### config.mk
export PLATFORM = asap7
export DESIGN_NAME = mem_port_arbiter_flat
export DESIGN_NICKNAME = d
export VERILOG_FILES = /design/src/rtl/mem_port_arbiter_if.sv /design/src/rtl/mem_port_arbiter.sv /design/src/flat_wrapper.sv
export SDC_FILE = /design/constraint.sdc
export NUM_CORES = 1
export LEC_CHECK = 0
export BUFFER_PORTS_ARGS = -buffer_cell BUFx2_ASAP7_75t_R
export CORE_AREA = 1.2 1.2 14.8 15
export CORNER = BC
export DETAILED_ROUTE_END_ITERATION = 12
export DIE_AREA = 0 0 16 16.2
export PLACE_DENSITY = 0.79
export SLEW_MARGIN = 20
export SYNTH_ARGS = -nofsm -noshare
export SYNTH_HDL_FRONTEND = slang
export SYNTH_SLANG_ARGS = --single-unit
### constraint.sdc
# times in ps, capacitances in fF
create_clock -name clk -period 221 [get_ports clk]
set_clock_uncertainty 10 [all_clocks]
set_input_delay 44.2 -clock clk [delete_from_list [all_inputs] [get_ports clk]]
set_output_delay 44.2 -clock clk [all_outputs]
set_load 5 [all_outputs]
### src/rtl/mem_port_arbiter_if.sv
// Bundle of fetch, data and shared-memory handshake signals around the arbiter.
// The master view belongs to the arbiter; the slave view belongs to the requesters and memory.
interface mem_port_arbiter_if #(
   parameter int ADDR_WIDTH = 32,
   parameter int DATA_WIDTH = 32
);
   logic                  i_req;
   logic [ADDR_WIDTH-1:0] i_addr;
   logic                  i_ack;
   logic [DATA_WIDTH-1:0] i_rdata;

   logic                  d_req;
   logic                  d_we;
   logic [ADDR_WIDTH-1:0] d_addr;
   logic [DATA_WIDTH-1:0] d_wdata;
   logic                  d_ack;
   logic [DATA_WIDTH-1:0] d_rdata;

   logic                  stall_f;
   logic                  stall_m;

   logic                  mem_req;
   logic                  mem_we;
   logic [ADDR_WIDTH-1:0] mem_addr;
   logic [DATA_WIDTH-1:0] mem_wdata;
   logic                  mem_ack;
   logic [DATA_WIDTH-1:0] mem_rdata;

   modport master (
      input  i_req, i_addr, d_req, d_we, d_addr, d_wdata, mem_ack, mem_rdata,
      output i_ack, i_rdata, d_ack, d_rdata, stall_f, stall_m,
             mem_req, mem_we, mem_addr, mem_wdata
   );

   modport slave (
      output i_req, i_addr, d_req, d_we, d_addr, d_wdata, mem_ack, mem_rdata,
      input  i_ack, i_rdata, d_ack, d_rdata, stall_f, stall_m,
             mem_req, mem_we, mem_addr, mem_wdata
   );
endinterface

### src/rtl/mem_port_arbiter.sv
// Arbitrates a single-port memory between the fetch and data requesters.
// Data normally wins; fetch takes the port after STARVE_LIMIT consecutive losses.
//
// state   | meaning
// IDLE    | no transfer; the only state in which a grant is made
// SERVE_I | fetch command on the memory port, waiting for mem_ack
// SERVE_D | data command on the memory port, waiting for mem_ack
// DONE    | one-cycle ack to the owner with the captured response
module mem_port_arbiter #(
   parameter int ADDR_WIDTH   = 32,
   parameter int DATA_WIDTH   = 32,
   parameter int STARVE_LIMIT = 4,
   parameter int TIMEOUT      = 16
) (
   input  logic                clk,
   input  logic                rst,
   mem_port_arbiter_if.master  bus,
   output logic                bus_err
);
   localparam int SW = $clog2(STARVE_LIMIT + 1);
   localparam int TW = $clog2(TIMEOUT + 1);

   typedef enum logic [1:0] {IDLE, SERVE_I, SERVE_D, DONE} state_t;

   state_t                state;
   state_t                state_nxt;
   logic [SW-1:0]         starve_cnt;
   logic [TW-1:0]         tmo_cnt;
   logic [ADDR_WIDTH-1:0] lat_addr;
   logic [DATA_WIDTH-1:0] lat_wdata;
   logic                  lat_we;
   logic                  owner_d;
   logic [DATA_WIDTH-1:0] resp_data;

   logic grant_d;
   logic grant_i;
   logic serving;
   logic tmo_hit;

   assign serving = (state == SERVE_I) || (state == SERVE_D);
   assign tmo_hit = serving && !bus.mem_ack && (tmo_cnt == TW'(TIMEOUT - 1));
   // Data wins a tie unless fetch has already lost STARVE_LIMIT times in a row.
   assign grant_d = bus.d_req && !(bus.i_req && (starve_cnt == SW'(STARVE_LIMIT)));
   assign grant_i = bus.i_req && !grant_d;

   always_ff @(posedge clk) begin
      if (rst) state <= IDLE;
      else     state <= state_nxt;
   end

   always_comb begin
      state_nxt = state;
      unique case (state)
         IDLE: begin
            if (grant_d)      state_nxt = SERVE_D;
            else if (grant_i) state_nxt = SERVE_I;
         end
         SERVE_I, SERVE_D: begin
            if (bus.mem_ack || tmo_hit) state_nxt = DONE;
         end
         DONE:    state_nxt = IDLE;
         default: state_nxt = IDLE;
      endcase
   end

   always_ff @(posedge clk) begin
      if (rst) begin
         starve_cnt <= '0;
         tmo_cnt    <= '0;
         lat_addr   <= '0;
         lat_wdata  <= '0;
         lat_we     <= 1'b0;
         owner_d    <= 1'b0;
         resp_data  <= '0;
         bus_err    <= 1'b0;
      end else begin
         if (state == IDLE) begin
            if (grant_d) begin
               lat_addr  <= bus.d_addr;
               lat_wdata <= bus.d_wdata;
               lat_we    <= bus.d_we;
               owner_d   <= 1'b1;
               tmo_cnt   <= '0;
               if (bus.i_req && (starve_cnt != SW'(STARVE_LIMIT)))
                  starve_cnt <= starve_cnt + 1'b1;
            end else if (grant_i) begin
               lat_addr   <= bus.i_addr;
               lat_wdata  <= '0;
               lat_we     <= 1'b0;
               owner_d    <= 1'b0;
               tmo_cnt    <= '0;
               starve_cnt <= '0;
            end
         end else if (serving) begin
            if (bus.mem_ack) begin
               resp_data <= bus.mem_rdata;
            end else if (tmo_hit) begin
               resp_data <= '0;
               bus_err   <= 1'b1;
            end else begin
               tmo_cnt <= tmo_cnt + 1'b1;
            end
         end
      end
   end

   always_comb begin
      bus.mem_req   = serving;
      bus.mem_we    = lat_we;
      bus.mem_addr  = lat_addr;
      bus.mem_wdata = lat_wdata;
      bus.i_ack     = (state == DONE) && !owner_d;
      bus.d_ack     = (state == DONE) && owner_d;
      bus.i_rdata   = bus.i_ack ? resp_data : '0;
      bus.d_rdata   = bus.d_ack ? resp_data : '0;
      bus.stall_f   = bus.i_req && !bus.i_ack;
      bus.stall_m   = bus.d_req && !bus.d_ack;
   end
endmodule

### src/flat_wrapper.sv
// flat-port wrapper written by rule: the top's interface ports become plain ports
module mem_port_arbiter_flat 
#(
   parameter int ADDR_WIDTH   = 32,
   parameter int DATA_WIDTH   = 32,
   parameter int STARVE_LIMIT = 4,
   parameter int TIMEOUT      = 16
)
  (clk, rst, bus_err, bus_i_req, bus_i_addr, bus_d_req, bus_d_we, bus_d_addr, bus_d_wdata, bus_mem_ack, bus_mem_rdata, bus_i_ack, bus_i_rdata, bus_d_ack, bus_d_rdata, bus_stall_f, bus_stall_m, bus_mem_req, bus_mem_we, bus_mem_addr, bus_mem_wdata);
  mem_port_arbiter_if #(.ADDR_WIDTH(ADDR_WIDTH), .DATA_WIDTH(DATA_WIDTH)) bus_i ();
  input  logic clk;
  input  logic rst;
  output logic bus_err;
  input wire logic [$bits(bus_i.i_req)-1:0] bus_i_req;
  input wire logic [$bits(bus_i.i_addr)-1:0] bus_i_addr;
  input wire logic [$bits(bus_i.d_req)-1:0] bus_d_req;
  input wire logic [$bits(bus_i.d_we)-1:0] bus_d_we;
  input wire logic [$bits(bus_i.d_addr)-1:0] bus_d_addr;
  input wire logic [$bits(bus_i.d_wdata)-1:0] bus_d_wdata;
  input wire logic [$bits(bus_i.mem_ack)-1:0] bus_mem_ack;
  input wire logic [$bits(bus_i.mem_rdata)-1:0] bus_mem_rdata;
  output wire logic [$bits(bus_i.i_ack)-1:0] bus_i_ack;
  output wire logic [$bits(bus_i.i_rdata)-1:0] bus_i_rdata;
  output wire logic [$bits(bus_i.d_ack)-1:0] bus_d_ack;
  output wire logic [$bits(bus_i.d_rdata)-1:0] bus_d_rdata;
  output wire logic [$bits(bus_i.stall_f)-1:0] bus_stall_f;
  output wire logic [$bits(bus_i.stall_m)-1:0] bus_stall_m;
  output wire logic [$bits(bus_i.mem_req)-1:0] bus_mem_req;
  output wire logic [$bits(bus_i.mem_we)-1:0] bus_mem_we;
  output wire logic [$bits(bus_i.mem_addr)-1:0] bus_mem_addr;
  output wire logic [$bits(bus_i.mem_wdata)-1:0] bus_mem_wdata;
  assign bus_i.i_req = bus_i_req;
  assign bus_i.i_addr = bus_i_addr;
  assign bus_i.d_req = bus_d_req;
  assign bus_i.d_we = bus_d_we;
  assign bus_i.d_addr = bus_d_addr;
  assign bus_i.d_wdata = bus_d_wdata;
  assign bus_i.mem_ack = bus_mem_ack;
  assign bus_i.mem_rdata = bus_mem_rdata;
  assign bus_i_ack = bus_i.i_ack;
  assign bus_i_rdata = bus_i.i_rdata;
  assign bus_d_ack = bus_i.d_ack;
  assign bus_d_rdata = bus_i.d_rdata;
  assign bus_stall_f = bus_i.stall_f;
  assign bus_stall_m = bus_i.stall_m;
  assign bus_mem_req = bus_i.mem_req;
  assign bus_mem_we = bus_i.mem_we;
  assign bus_mem_addr = bus_i.mem_addr;
  assign bus_mem_wdata = bus_i.mem_wdata;
  mem_port_arbiter #(.ADDR_WIDTH(ADDR_WIDTH), .DATA_WIDTH(DATA_WIDTH), .STARVE_LIMIT(STARVE_LIMIT), .TIMEOUT(TIMEOUT)) u_core (.clk(clk), .rst(rst), .bus(bus_i), .bus_err(bus_err));
endmodule
### asap7_excerpts/config.mk
# Some lines of asap7/config.mk
# A value set with ?= is a default, which the design's own settings replace.
export DONT_USE_CELLS          = *x1p*_ASAP7* *xp*_ASAP7*
export DONT_USE_CELLS          += SDF* ICG*
export MIN_ROUTING_LAYER       ?= M2
export MIN_CLK_ROUTING_LAYER   ?= M4
export MAX_ROUTING_LAYER       ?= M7
### asap7_excerpts/tech.lef
# Some lines of asap7/lef/asap7_tech_1x_201209.lef
LAYER M1
  TYPE ROUTING ;
  DIRECTION VERTICAL ;
  PITCH 0.036 ;
  WIDTH 0.018 ;
END M1
LAYER M2
  TYPE ROUTING ;
  DIRECTION HORIZONTAL ;
  WIDTH 0.018 ;
  PITCH 0.045 0.036 ;
END M2
LAYER M3
  TYPE ROUTING ;
  DIRECTION VERTICAL ;
  PITCH 0.036 ;
  WIDTH 0.018 ;
END M3
LAYER M4
  TYPE ROUTING ;
  DIRECTION HORIZONTAL ;
  PITCH 0.048 ;
  WIDTH 0.024 ;
END M4
LAYER M5
  TYPE ROUTING ;
  DIRECTION VERTICAL ;
  PITCH 0.048 ;
  WIDTH 0.024 ;
END M5
LAYER M6
  TYPE ROUTING ;
  DIRECTION HORIZONTAL ;
  PITCH 0.064 ;
  WIDTH 0.032 ;
END M6
LAYER M7
  TYPE ROUTING ;
  DIRECTION VERTICAL ;
  PITCH 0.064 ;
  WIDTH 0.032 ;
  TYPE ROUTING ;
  DIRECTION VERTICAL ;
END M7
# Some lines of asap7/lef/asap7sc7p5t_28_R_1x_220121a.lef
SITE asap7sc7p5t
  CLASS CORE ;
  SIZE 0.054 BY 0.270 ;
END asap7sc7p5t
### asap7_excerpts/setRC.tcl
# Some lines of asap7/setRC.tcl
# Resistance in kohm and capacitance in fF, per um of wire. Final timing uses extracted values instead.
set_layer_rc -layer M2 -resistance 4.62311E-02 -capacitance 1.84542E-01
set_layer_rc -layer M3 -resistance 3.63251E-02 -capacitance 1.53955E-01
set_layer_rc -layer M4 -resistance 2.03083E-02 -capacitance 1.89434E-01
set_layer_rc -layer M5 -resistance 1.93005E-02 -capacitance 1.71593E-01
set_layer_rc -layer M6 -resistance 1.18619E-02 -capacitance 1.76146E-01
set_layer_rc -layer M7 -resistance 1.25311E-02 -capacitance 1.47030E-01
set_wire_rc -signal -resistance 3.23151E-02 -capacitance 1.73323E-01
set_wire_rc -clock -resistance 5.13971E-02 -capacitance 1.44549E-01
### asap7_excerpts/cells.lib
/* An excerpt, not the whole library; the values are those that the flow read. Cells: for some kinds
   of gate, the type with the most total area after synthesis (run 1). It also covers part of the
   worst setup path after layout (run 1). Some of that path's arcs have their delay table, with only
   the index points near the path's slews and loads. The other tables are samples, cut to their
   first index points. All files have the units and conditions of the first. Everything else is left
   out. */
/* asap7/lib/NLDM/asap7sc7p5t_INVBUF_RVT_FF_nldm_220122.lib.gz */
library (asap7sc7p5t_INVBUF_RVT_FF_nldm_211120) {
  delay_model : table_lookup;
  capacitive_load_unit (1,ff);
  leakage_power_unit : "1pW";
  time_unit : "1ps";
  voltage_unit : "1V";
  nom_temperature : 0;
  nom_voltage : 0.77;
  operating_conditions (PVT_0P77V_0C) {
    process : 1;
    temperature : 0;
    voltage : 0.77;
  }
  lu_table_template (delay_template_7x7_x1) {
    variable_1 : input_net_transition;
    variable_2 : total_output_net_capacitance;
  }
  cell (BUFx10_ASAP7_75t_R) {
    area : 0.20412;
    pin (Y) {
      direction : output;
      function : "A";
      max_capacitance : 368.64;
      timing () {
        related_pin : "A";
        timing_sense : positive_unate;
        timing_type : combinational;
        cell_fall (delay_template_7x7_x1) {
          index_1 ("20, 40, 80");
          index_2 ("11.52, 23.04");
          values ( \
            "23.0289, 26.5795", \
            "28.781, 32.426", \
            "36.8139, 40.6709" \
          );
        }
      }
    }
    pin (A) {
      direction : input;
      capacitance : 1.3354;
    }
  }
  cell (INVx1_ASAP7_75t_R) {
    area : 0.04374;
    leakage_power () {
      value : 32.6162;
    }
    pin (Y) {
      direction : output;
      function : "!A";
      max_capacitance : 46.08;
      timing () {
        related_pin : "A";
        timing_sense : negative_unate;
        timing_type : combinational;
        cell_fall (delay_template_7x7_x1) {
          index_1 ("5, 10, 20, 40");
          index_2 ("0.72, 1.44");
          values ( \
            "4.69356, 6.37879", \
            "5.91043, 7.93671", \
            "7.4414, 10.1602", \
            "9.35102, 13.0167" \
          );
        }
      }
    }
    pin (A) {
      direction : input;
      capacitance : 0.683716;
    }
  }
}
/* asap7/lib/NLDM/asap7sc7p5t_OA_RVT_FF_nldm_211120.lib.gz */
library (asap7sc7p5t_OA_RVT_FF_nldm_211120) {
  cell (OA31x2_ASAP7_75t_R) {
    area : 0.2187;
    leakage_power () {
      value : 137.086;
    }
    pin (Y) {
      direction : output;
      function : "(A1 * B1) + (A2 * B1) + (A3 * B1)";
      max_capacitance : 92.16;
    }
    pin (A1) {
      direction : input;
      capacitance : 0.976859;
    }
    pin (A2) {
      direction : input;
      capacitance : 0.981166;
    }
    pin (A3) {
      direction : input;
      capacitance : 1.15869;
    }
    pin (B1) {
      direction : input;
      capacitance : 0.556164;
    }
  }
}
/* asap7/lib/NLDM/asap7sc7p5t_SIMPLE_RVT_FF_nldm_211120.lib.gz */
library (asap7sc7p5t_SIMPLE_RVT_FF_nldm_250407) {
  lu_table_template (delay_template_7x7) {
    variable_1 : input_net_transition;
    variable_2 : total_output_net_capacitance;
  }
  cell (AND2x2_ASAP7_75t_R) {
    area : 0.08748;
    cell_leakage_power : 91.3895;
    leakage_power () {
      value : 91.3895;
    }
    pin (Y) {
      direction : output;
      function : "(A * B)";
      max_capacitance : 92.16;
    }
    pin (A) {
      direction : input;
      capacitance : 0.565527;
    }
    pin (B) {
      direction : input;
      capacitance : 0.577011;
    }
  }
  cell (NOR2x1_ASAP7_75t_R) {
    area : 0.08748;
    cell_leakage_power : 45.8729;
    leakage_power () {
      value : 45.8729;
    }
    pin (Y) {
      direction : output;
      function : "(!A * !B)";
      max_capacitance : 46.08;
      timing () {
        related_pin : "B";
        timing_sense : negative_unate;
        timing_type : combinational;
        cell_rise (delay_template_7x7) {
          index_1 ("5, 10, 20, 40");
          index_2 ("0.72, 1.44, 2.88");
          values ( \
            "5.97304, 7.93538, 11.7201", \
            "7.35075, 9.4301, 13.2457", \
            "9.11875, 11.9025, 16.3684", \
            "11.4874, 15.1058, 20.9371" \
          );
        }
      }
    }
    pin (A) {
      direction : input;
      capacitance : 1.08944;
    }
    pin (B) {
      direction : input;
      capacitance : 1.10419;
    }
  }
  cell (OR3x2_ASAP7_75t_R) {
    area : 0.10206;
    pin (Y) {
      direction : output;
      function : "(A) + (B) + (C)";
      max_capacitance : 92.16;
      timing () {
        related_pin : "A";
        timing_sense : positive_unate;
        timing_type : combinational;
        cell_fall (delay_template_7x7) {
          index_1 ("5, 10, 20, 40");
          index_2 ("5.76, 11.52");
          values ( \
            "30.3851, 38.3175", \
            "31.597, 39.5291", \
            "34.4338, 42.3575", \
            "39.9826, 47.9098" \
          );
        }
      }
    }
    pin (A) {
      direction : input;
      capacitance : 0.654571;
    }
    pin (B) {
      direction : input;
      capacitance : 0.613134;
    }
    pin (C) {
      direction : input;
      capacitance : 0.643408;
    }
  }
}
/* asap7/lib/NLDM/asap7sc7p5t_SEQ_RVT_FF_nldm_220123.lib */
library (asap7sc7p5t_SEQ_RVT_FF_nldm_220123) {
  lu_table_template (delay_template_7x7) {
    variable_1 : input_net_transition;
    variable_2 : total_output_net_capacitance;
  }
  power_lut_template (passive_power_template_7x1) {
    variable_1 : input_transition_time;
  }
  cell (DFFHQNx1_ASAP7_75t_R) {
    area : 0.2916;
    leakage_power () {
      value : 150.698;
    }
    pin (QN) {
      direction : output;
      function : "IQN";
      max_capacitance : 46.08;
      timing () {
        related_pin : "CLK";
        timing_sense : non_unate;
        timing_type : rising_edge;
        cell_rise (delay_template_7x7) {
          index_1 ("20, 40, 80");
          index_2 ("0.72, 1.44, 2.88, 5.76");
          values ( \
            "37.8917, 41.225, 46.6707, 55.7888", \
            "41.5975, 44.9369, 50.3807, 59.4977", \
            "46.4214, 49.7606, 55.2055, 64.3239" \
          );
        }
      }
    }
    pin (CLK) {
      direction : input;
      capacitance : 0.52201;
      internal_power () {
        when : "(!D * !QN)";
        fall_power (passive_power_template_7x1) {
          index_1 ("5, 10, 20");
          values ( \
            "0.729938, 0.724046, 0.718802" \
          );
        }
      }
    }
    pin (D) {
      direction : input;
      capacitance : 0.62135;
    }
    ff (IQN,IQNN) {
      clocked_on : "CLK";
      next_state : "!D";
    }
  }
}
Use of the excerpt's cells after synthesis (run 1)
- instances and area (cell ; number ; total area (sq um)):
    DFFHQNx1 ; 109 ; 31.784
    AND2x2 ; 103 ; 9.010
    OA31x2 ; 34 ; 7.436
    NOR2x1 ; 69 ; 6.036
    INVx1 ; 113 ; 4.943
    OR3x2 ; 2 ; 0.204
    types not in the excerpt (29) ; 193 ; 21.914
    total ; 623 ; 81.327

Cell delays on the worst setup path of the routed design (run 1)
Loads are pin plus wire capacitance. Wire resistance can move a delay away from a plain table lookup.
- path type: register to output
- clock arrival at the launching flip-flop: 50.1 ps
- arc by arc (cell ; arc ; transitions ; wire delay to the input (ps) ; input slew (ps) ; output load (fF) ; cell delay (ps)):
    DFFHQNx1 ; CLK to QN ; rise to rise ; 0.0 ; 23.2 ; 1.52 ; 42.1
    INVx1 ; A to Y ; rise to fall ; 0.1 ; 17.8 ; 1.28 ; 9.1
    OR3x2 ; A to Y ; fall to fall ; 0.1 ; 10.9 ; 5.83 ; 31.2
    BUFx10 ; A to Y ; fall to fall ; 1.4 ; 22.9 ; 14.10 ; 23.2
    NOR2x1 ; B to Y ; fall to rise ; 3.8 ; 18.3 ; 0.83 ; 9.2
    BUFx2 ; A to Y ; rise to rise ; 0.1 ; 11.6 ; 5.25 ; 20.2
- arrival: 191.1 ps
- required time: 166.8 ps
- slack: -24.3 ps

==> run metrics, run 1 <==
Worst EP required=167 ps; clock slew at reported path FFs=25 ps; GRT overflow=0; Pwr Density=29910 nW/µm²; Fin Setup TNS=-1421 ps; mean number of vias per cell=6.386; total CTS buffers=9; vias in the first global route=6274; first-pass GRT wire length=3.142 mm; Max Cap Viol=0; Die Width=16 µm; Synth Flop Type=DFFHQNx1; Core Util, Final=59.73%; most frequent cell after synthesis=INVx1; Pins Over Slew Limit=0; # IOs=269; Cell variety after synth=35; area grow syn2layout=34.39%; Post-Place Cell Area=101.4 µm²; worst vdd rail ir drop=7950 µV; syn nets=757; # nets final=1051; Pre-antenna DRT Iters=4; adder-cell share of the synthesized area=0%; Max Freq=4.076 GHz; period utilization=111.0%; DRC errors left=0; clock latency on the worst-skew pair=51 ps; crit-path max FO=11; flip-flop and latch count after synthesis=109; mean area per synthesized cell=0.1305 µm²; worst slew pin tran=90.08 ps; area leader, netlist=DFFHQNx1; PortBufs=268; Routed WL=2.040 mm; type of the tightest min-delay check=in -> reg; worst setup margin=-24.32 ps; ranking of synthesized cells by area=DFFHQNx1 (39%), AND2x2 (11%), OA31x2 (9.1%); Synth Instances=623; clock tree buffer depth=2; core area=183.0 µm²; XOR/XNOR share of the synthesized area=0.2151%; Final Instance Area=109.3 µm²; status=finished, violations left; Wirelength per Cell=1.998 µm; hpwl dp=1.503 mm; H-Tree Depth=3; synth cell count leaders=INVx1 (113), DFFHQNx1 (109), AND2x2 (103), NOR2x1 (69), OA21x2 (38); Post-synth ARST share=0%; Fin Hold WS=3.802 ps; Die Y-Extent=16.20 µm; drt initial violations=116; Yosys top cell area share=39.08%; Setup crit start kind=register; simple-gate share of the synthesized area=21.30%; Row Count=50; Via Count=6520; clock sinks=109; setup repair after global routing missed its margin=yes; fillers=970; ant diodes=0; violated checks=setup timing; Final setup viols=69; YS warnings=1; Hold Fails Final Rpt=0; Starting Density=44.45%; largest family of logic cells by synthesized area=compound AO/OA/AOI/OAI gates; mapped cell area=81.33 µm²; share of layout cells above drive strength 1=62.21%; clock period minus worst slack=245.3 ps; CTS tree=built; pre-CTS setup slack=8.385 ps; critical path class=reg -> out; critical path arrival=191 ps; Root Driver=BUFx4; gp weighted congestion=0.5524; LEAKAGE=69.46 nW; GRT Util Overall=9.357%; Slew headroom=71.85%; ANT nets after route=0; Setup crit end kind=output pin; pin count of the biggest net entering global routing=44; sequential share of the synthesized area=39.08%; Compound-Gate Fraction of Synth Area=27.34%; die area=259.2 µm²
[logic make-up after synthesis]
group / Yosys count
flops: 109
compound gates: 155
simple gates: 194
xor+xnor: 1
buf+inv: 164
[where the power goes]
group	leakage, nW	switching, mW	internal [mW]
sequential	17.7	0.119	1.10
clock	2.33	0.273	0.291
combinational	49.4	0.802	0.681
total	69.5	1.19	2.07
[sequential cells by signal, indices dropped and copies added, names as in the netlist]
| signal | count |
|---|---|
| u_core.bus.mem_addr | 32 |
| u_core.bus.mem_wdata | 32 |
| u_core.resp_data | 32 |
| u_core.tmo_cnt | 5 |
| u_core.starve_cnt | 3 |
| u_core.state | 2 |
| u_core.bus.mem_we | 1 |
| u_core.bus_err | 1 |
| u_core.owner_d | 1 |
[metrics by stage]
| stage | std cells | total power, mW |
|---|---|---|
| 2_1_floorplan | 623 | 2.372 |
| 5_1_grt | 1021 | 3.369 |
| 3_5_place_dp | 963 | 2.647 |
| 6_report | 1021 | 3.269 |
| 4_1_cts | 1016 | 3.254 |
| 3_3_place_gp | 963 | 2.641 |
[routing by layer]
metal,track usage (%),up-vias,wire length (µm)
M4,4.258,152,230
M6,0,0,0
M5,4.640,0,157
M2,20.26,3279,772
M7,0,-,0
M3,16.97,464,879
M1,-,2625,-
[path summary, 6_finish.rpt]
check                     from                      end  slack (ps)  depth (start not counted)
max             u_core.owner_d           bus_i_rdata[1]         -24                          5
min reg2reg     u_core.bus_err           u_core.bus_err          27                          1
max reg2reg    u_core.state[0]  u_core.bus.mem_addr[14]          15                          7
min          bus_mem_rdata[17]     u_core.resp_data[17]           4                          3
[layout make-up]
class / instances / area, µm² / area share, %
multi-input cells: 351 / 40.10 / 36.69
well taps: 100 / 2.916 / 2.668
clock inverters: 3 / 0.3353 / 0.3068
clock buffers: 12 / 2.231 / 2.041
flip-flops and latches: 109 / 31.78 / 29.08
inverters: 114 / 5.074 / 4.642
repair buffers: 332 / 26.86 / 24.57
[cell usage in the layout (no fill, tap or decap), types with 2 or more instances in the layout]
cell type,instances
AO22x1,2
AOI211x1,2
OA31x2,34
BUFx4,9
INVx1,111
AO221x1,2
OA21x2,39
OA211x2,2
BUFx3,57
AND3x1,5
AO32x1,35
NAND2x1,4
AO33x2,2
AOI21x1,3
BUFx2,252
AO22x2,30
DFFHQNx1,109
BUFx24,3
AND5x1,2
BUFx6f,20
OR3x2,4
NOR2x1,65
OR3x1,2
AND2x2,103
NOR2x2,5
INVx6,2
[timing repair]
action                     CTS  global route
setup endpoints to repair   69           110
gates cloned                 1             2
hold endpoints to repair    32             0
pin swaps                    4             2
setup buffers                6             3
hold buffers                32             0
resized for setup           69            18
[worst max-delay path: stages, from the launching register on]
cell,delay (ps)
DFFHQNx1,42
INVx1,9
OR3x2,31
BUFx10,23
NOR2x1,9
BUFx2,20
(Power assumes the default switching activity.)
==> run 2, diff against run 1 <==
--- a/config.mk
+++ b/config.mk
@@ -10,6 +10,7 @@
 export CORNER = BC
 export DETAILED_ROUTE_END_ITERATION = 12
 export DIE_AREA = 0 0 16 16.2
+export HOLD_SLACK_MARGIN = 12.0
 export PLACE_DENSITY = 0.79
 export SLEW_MARGIN = 20
 export SYNTH_ARGS = -nofsm -noshare
==> run metrics, run 2 (synthesis results as in run 1) <==
vias in the first global route=6975 (was 6274); post-route insts no fill=1154 (was 1021); R2R setup slack=8 ps (was 15 ps); Inst Count DP=963 (unchanged); most frequent cells in the layout=BUFx2 (363), INVx1 (111), DFFHQNx1 (109) (was BUFx2 (252), INVx1 (111), DFFHQNx1 (109)); GRT Util Overall=10.09% (was 9.357%); Die Width=16 µm (unchanged); worst setup margin=-25.93 ps (was -24.32 ps); setup repair after global routing missed its margin=yes (unchanged); CP max stage cell=DFFHQNx1 (unchanged); Fin Setup TNS=-1476 ps (was -1421 ps); violated checks=setup timing (unchanged); crit path to=bus_d_rdata[4] (was bus_i_rdata[1]); Final setup viols=69 (unchanged); Setup crit start kind=register (unchanged); Core Util, Final=65.31% (was 59.73%); Via Count=7176 (was 6520); first-pass GRT wire length=3.421 mm (was 3.142 mm); critical path arrival=193 ps (was 191 ps); pin count of the biggest net entering global routing=44 (unchanged); core area=183.0 µm² (unchanged); most common cell after layout, fill and taps aside=BUFx2 (unchanged); H-Tree Depth=3 (unchanged); cells along the critical path=OR3x2, BUFx6f, NOR2x1, BUFx3 (was INVx1, OR3x2, BUFx10, NOR2x1, BUFx2); Pwr Density=28460 nW/µm² (was 29910 nW/µm²); Die Y-Extent=16.20 µm (unchanged); drt initial violations=150 (was 116); Max Freq=4.050 GHz (was 4.076 GHz); Slew headroom=67.91% (was 71.85%); Worst EP required=167 ps (about the same); R2R Path End=u_core.bus.mem_addr[16] (was u_core.bus.mem_addr[14]); crit-path max FO=10 (was 11); gp weighted congestion=0.5524 (unchanged); Power Total=3.401 mW (was 3.269 mW); GRT overflow=0 (unchanged); worst vdd rail ir drop=8088 µV (was 7950 µV); Starting Density=44.45% (unchanged); clock latency on the worst-skew pair=51 ps (about the same); status=finished, violations left (unchanged); die area=259.2 µm² (unchanged); DRC errors left=0 (unchanged); clock slew at reported path FFs=25 ps (about the same); fillers=896 (was 970); CTS tree=built (unchanged); Fin Hold WS=16.32 ps (was 3.802 ps); clock tree buffer depth=2 (unchanged); mean number of vias per cell=6.218 (was 6.386); LEAKAGE=76.48 nW (was 69.46 nW); critical path class=reg -> out (unchanged); total CTS buffers=9 (unchanged); Max Cap Viol=0 (unchanged); r2r worst-path depth=8 (was 7); type of the tightest min-delay check=in -> reg (unchanged); Crit. Startpoint=u_core.state[1] (was u_core.owner_d); ANT nets after route=0 (unchanged); Setup crit end kind=output pin (unchanged); period utilization=111.7% (was 111.0%); Wirelength per Cell=1.924 µm (was 1.998 µm); hpwl dp=1.503 mm (unchanged); CP max stage delay=47 ps (was 42 ps); clock period minus worst slack=246.9 ps (was 245.3 ps); # IOs=269 (unchanged); Routed WL=2.220 mm (was 2.040 mm); Row Count=50 (unchanged); share of layout cells above drive strength 1=67.08% (was 62.21%); clock sinks=109 (unchanged); reg2reg start=u_core.state[0] (unchanged); Pins Over Slew Limit=0 (unchanged); # nets final=1184 (was 1051); PortBufs=268 (unchanged); Pre-antenna DRT Iters=4 (unchanged); Root Driver=BUFx4 (unchanged); ant diodes=0 (unchanged); Hold Fails Final Rpt=0 (unchanged); area grow syn2layout=46.95% (was 34.39%); worst slew pin tran=102.7 ps (was 90.08 ps)
-- run 2: report_power, final --
group	internal, mW	switching, mW
logic	0.776	0.838
registers	1.10	0.121
clock network	0.291	0.273
total	2.17	1.23
-- run 2: per-stage QoR --
step	worst slack (ps)	cell area, µm²
after floorplan	20.31	81.33
after CTS	-24.41	117.9
after global routing	-33.15	119.5
after global placement	11.60	101.4
final	-25.93	119.5
after detailed placement	8.385	101.4
-- run 2: timing repair --
| action | CTS | global route |
|---|---|---|
| pin swaps | 4 | 3 |
| gates resized for setup | 69 | 44 |
| setup buffers | 6 | 4 |
| setup endpoints to repair | 69 | 130 |
| hold buffers | 164 | 0 |
| hold endpoints to repair | 99 | 0 |
| gates cloned | 1 | 2 |
-- run 2: worst min path at each step --
stage	endpoint	startpoint	depth (start not counted)	slack [ps]
global route	u_core.resp_data[18]	bus_mem_rdata[18]	4	13
detailed placement	u_core.bus_err	u_core.bus_err	1	27
floorplan	u_core.bus_err	u_core.bus_err	1	25
global placement	u_core.bus_err	u_core.bus_err	1	27
CTS	u_core.resp_data[17]	bus_mem_rdata[17]	4	14
finish	u_core.resp_data[17]	bus_mem_rdata[17]	4	16
-- run 2: cell type report --
| type | count | area (µm²) | share of cell area (%) |
|---|---|---|---|
| clock inverter | 3 | 0.3353 | 0.2806 |
| inverter | 114 | 5.074 | 4.245 |
| timing repair buffer | 465 | 37.02 | 30.97 |
| sequential | 109 | 31.78 | 26.60 |
| tap | 100 | 2.916 | 2.440 |
| multi-input combinational | 351 | 40.15 | 33.60 |
| clock buffer | 12 | 2.231 | 1.867 |
-- run 2: critical path: cells and delay by family (launching register included) --
kind,cells,cell delay (ps)
DFF,1,47
and+or+nand+nor,2,49
buffers and inverters,2,42
-- run 2: per-layer routing --
metal  vias up  wire [µm]  part of all wire, %  global-route usage [%]
M5           0        134                  6.0                   4.013
M1        2891          -                    -                       -
M6           0          0                    0                       0
M4         154        241                   11                   4.243
M7           -          0                    0                       0
M2        3632        801                   36                   21.09
M3         499       1042                   47                   19.97
==> run 3, diff against run 2 <==
--- a/config.mk
+++ b/config.mk
@@ -6,10 +6,10 @@
 export NUM_CORES = 1
 export LEC_CHECK = 0
 export BUFFER_PORTS_ARGS = -buffer_cell BUFx2_ASAP7_75t_R
-export CORE_AREA = 1.2 1.2 14.8 15
+export CORE_AREA = 1 1 14.6 14.8
 export CORNER = BC
 export DETAILED_ROUTE_END_ITERATION = 12
-export DIE_AREA = 0 0 16 16.2
+export DIE_AREA = 0 0 15.6 15.8
 export HOLD_SLACK_MARGIN = 12.0
 export PLACE_DENSITY = 0.79
 export SLEW_MARGIN = 20
==> run metrics, run 3 (synthesis results as in run 1) <==
status=finished, violations left (unchanged); violated checks=setup timing (unchanged); clock slew at reported path FFs=26 ps (was 25 ps); # nets final=1178 (was 1184); ANT nets after route=0 (unchanged); Wirelength per Cell=1.876 µm (was 1.924 µm); worst setup margin=-21.35 ps (was -25.93 ps); vias in the first global route=7243 (was 6975); Max Cap Viol=0 (unchanged); Die Y-Extent=15.80 µm (was 16.20 µm); Inst Count DP=963 (unchanged); Final setup viols=67 (was 69); Die Width=15.60 µm (was 16 µm); M4 usage=4.023% (was 4.243%); Max Freq=4.126 GHz (was 4.050 GHz); critical path arrival=188 ps (was 193 ps); period utilization=109.7% (was 111.7%); Root Driver=BUFx4 (unchanged); Top Usage Layer GRT=M3 (was M2); most frequent cells in the layout=BUFx2 (362), INVx1 (112), DFFHQNx1 (109) (was BUFx2 (363), INVx1 (111), DFFHQNx1 (109)); H-Tree Depth=3 (unchanged); crit-path max FO=21 (was 10); mean number of vias per cell=6.270 (was 6.218); M2 Track Usage GR=21.05% (was 21.09%); clock tree buffer depth=2 (unchanged); Starting Density=44.45% (unchanged); Setup crit end kind=output pin (unchanged); Pre-antenna DRT Iters=4 (unchanged); CP max stage delay=44 ps (was 47 ps); Row Count=50 (unchanged); Hold Fails Final Rpt=0 (unchanged); area grow syn2layout=45.41% (was 46.95%); Pins Over Slew Limit=0 (unchanged); share of layout cells above drive strength 1=67.08% (about the same); hpwl dp=1.466 mm (was 1.503 mm); Pwr Density=26410 nW/µm² (was 28460 nW/µm²); LEAKAGE=74.54 nW (was 76.48 nW); pin count of the biggest net entering global routing=43 (was 44); gp weighted congestion=0.5504 (was 0.5524); Routed WL=2.154 mm (was 2.220 mm); ant diodes=0 (unchanged); critical path class=reg -> out (unchanged); PortBufs=268 (unchanged); total CTS buffers=9 (unchanged); die area=246.5 µm² (was 259.2 µm²); type of the tightest min-delay check=in -> reg (unchanged); CTS tree=built (unchanged); Fin Setup TNS=-1114 ps (was -1476 ps); pre-CTS setup slack=13.25 ps (was 8.385 ps); CP max stage cell=DFFHQNx1 (unchanged); clock latency on the worst-skew pair=51 ps (about the same); drt initial violations=162 (was 150); post-route insts no fill=1148 (was 1154); GRT overflow=0 (unchanged); worst slew pin tran=83.55 ps (was 102.7 ps); clock period minus worst slack=242.4 ps (was 246.9 ps); M3 Track Usage GR=21.46% (was 19.97%); Post-Place Cell Area=101.6 µm² (was 101.4 µm²); first-pass GRT wire length=3.361 mm (was 3.421 mm); Worst EP required=167 ps (about the same); Via Count=7198 (was 7176); Setup crit start kind=register (unchanged); clock sinks=109 (unchanged); Power Total=3.124 mW (was 3.401 mW); cells along the critical path=OR3x2, BUFx12f, NOR2x1, BUFx3 (was OR3x2, BUFx6f, NOR2x1, BUFx3); core area=183.0 µm² (unchanged); most common cell after layout, fill and taps aside=BUFx2 (unchanged); worst vdd rail ir drop=7040 µV (was 8088 µV); # IOs=269 (unchanged); DRC errors left=0 (unchanged); setup repair after global routing missed its margin=yes (unchanged); GRT Util Overall=10.51% (was 10.09%); Final Instance Area=118.3 µm² (was 119.5 µm²); Slew headroom=73.89% (was 67.91%); fillers=865 (was 896)
[run 3: cell types whose count changed in the layout (fill, tap and decap cells not counted), moves of 2 or more]
cell,delta
BUFx3,-6
BUFx6f,+2
BUFx24,-3
NOR2x2,+3
NOR2x1,-3
INVx3,+2
[run 3: path summary, 6_finish.rpt]
kind | startpoint | end | slack (ps) | cells after the start
max | u_core.state[0] | bus_d_rdata[3] | -21 | 4
min | bus_mem_rdata[28] | u_core.resp_data[28] | 16 | 4
max reg2reg | u_core.state[1] | u_core.bus.mem_addr[3] | 10 | 7
min reg2reg | u_core.bus_err | u_core.bus_err | 41 | 2
[run 3: final cells by class]
cell class	count	area [µm²]	area share, %
multi-input cells	350	40.23	34.02
inverters	114	5.059	4.278
repair buffers	460	36.57	30.92
clock inverters	6	0.7873	0.6658
flip-flops and latches	109	31.78	26.88
clock buffers	9	0.9185	0.7767
well taps	100	2.916	2.466
[run 3: critical path: cells and delay by family, from the launching register on]
kind	cells	cell delay [ps]
AND/OR/NAND/NOR	2	48
flip-flops	1	44
buffers and inverters	2	38
[run 3: timing repair]
item	in CTS	in global routing
pin swaps	5	0
setup endpoints to repair	68	127
setup buffers	4	3
gates resized for setup	90	24
hold endpoints to repair	99	0
cloned	1	0
hold buffers	163	0
[run 3: routing by layer]
metal	vias to the layer above	routed length, µm
M3	483	1018
M1	2877	-
M6	0	0
M2	3679	753
M4	159	215
M5	0	167
M7	-	0
[run 3: stage by stage]
step / hold slack [ps] / util, %
after floorplan: 25.21 / -
after global placement: 26.32 / 55.51
after detailed placement: 27.07 / 55.51
after CTS: 14.57 / 64.06
after global routing: 13.17 / 64.63
final: 15.87 / 64.63
[run 3: where the power goes]
part | internal, mW | total (mW) | switching (mW)
sequential | 1.10 | 1.23 | 0.123
combinational | 0.697 | 1.51 | 0.813
clock | 0.120 | 0.388 | 0.268
total | 1.92 | 3.12 | 1.20
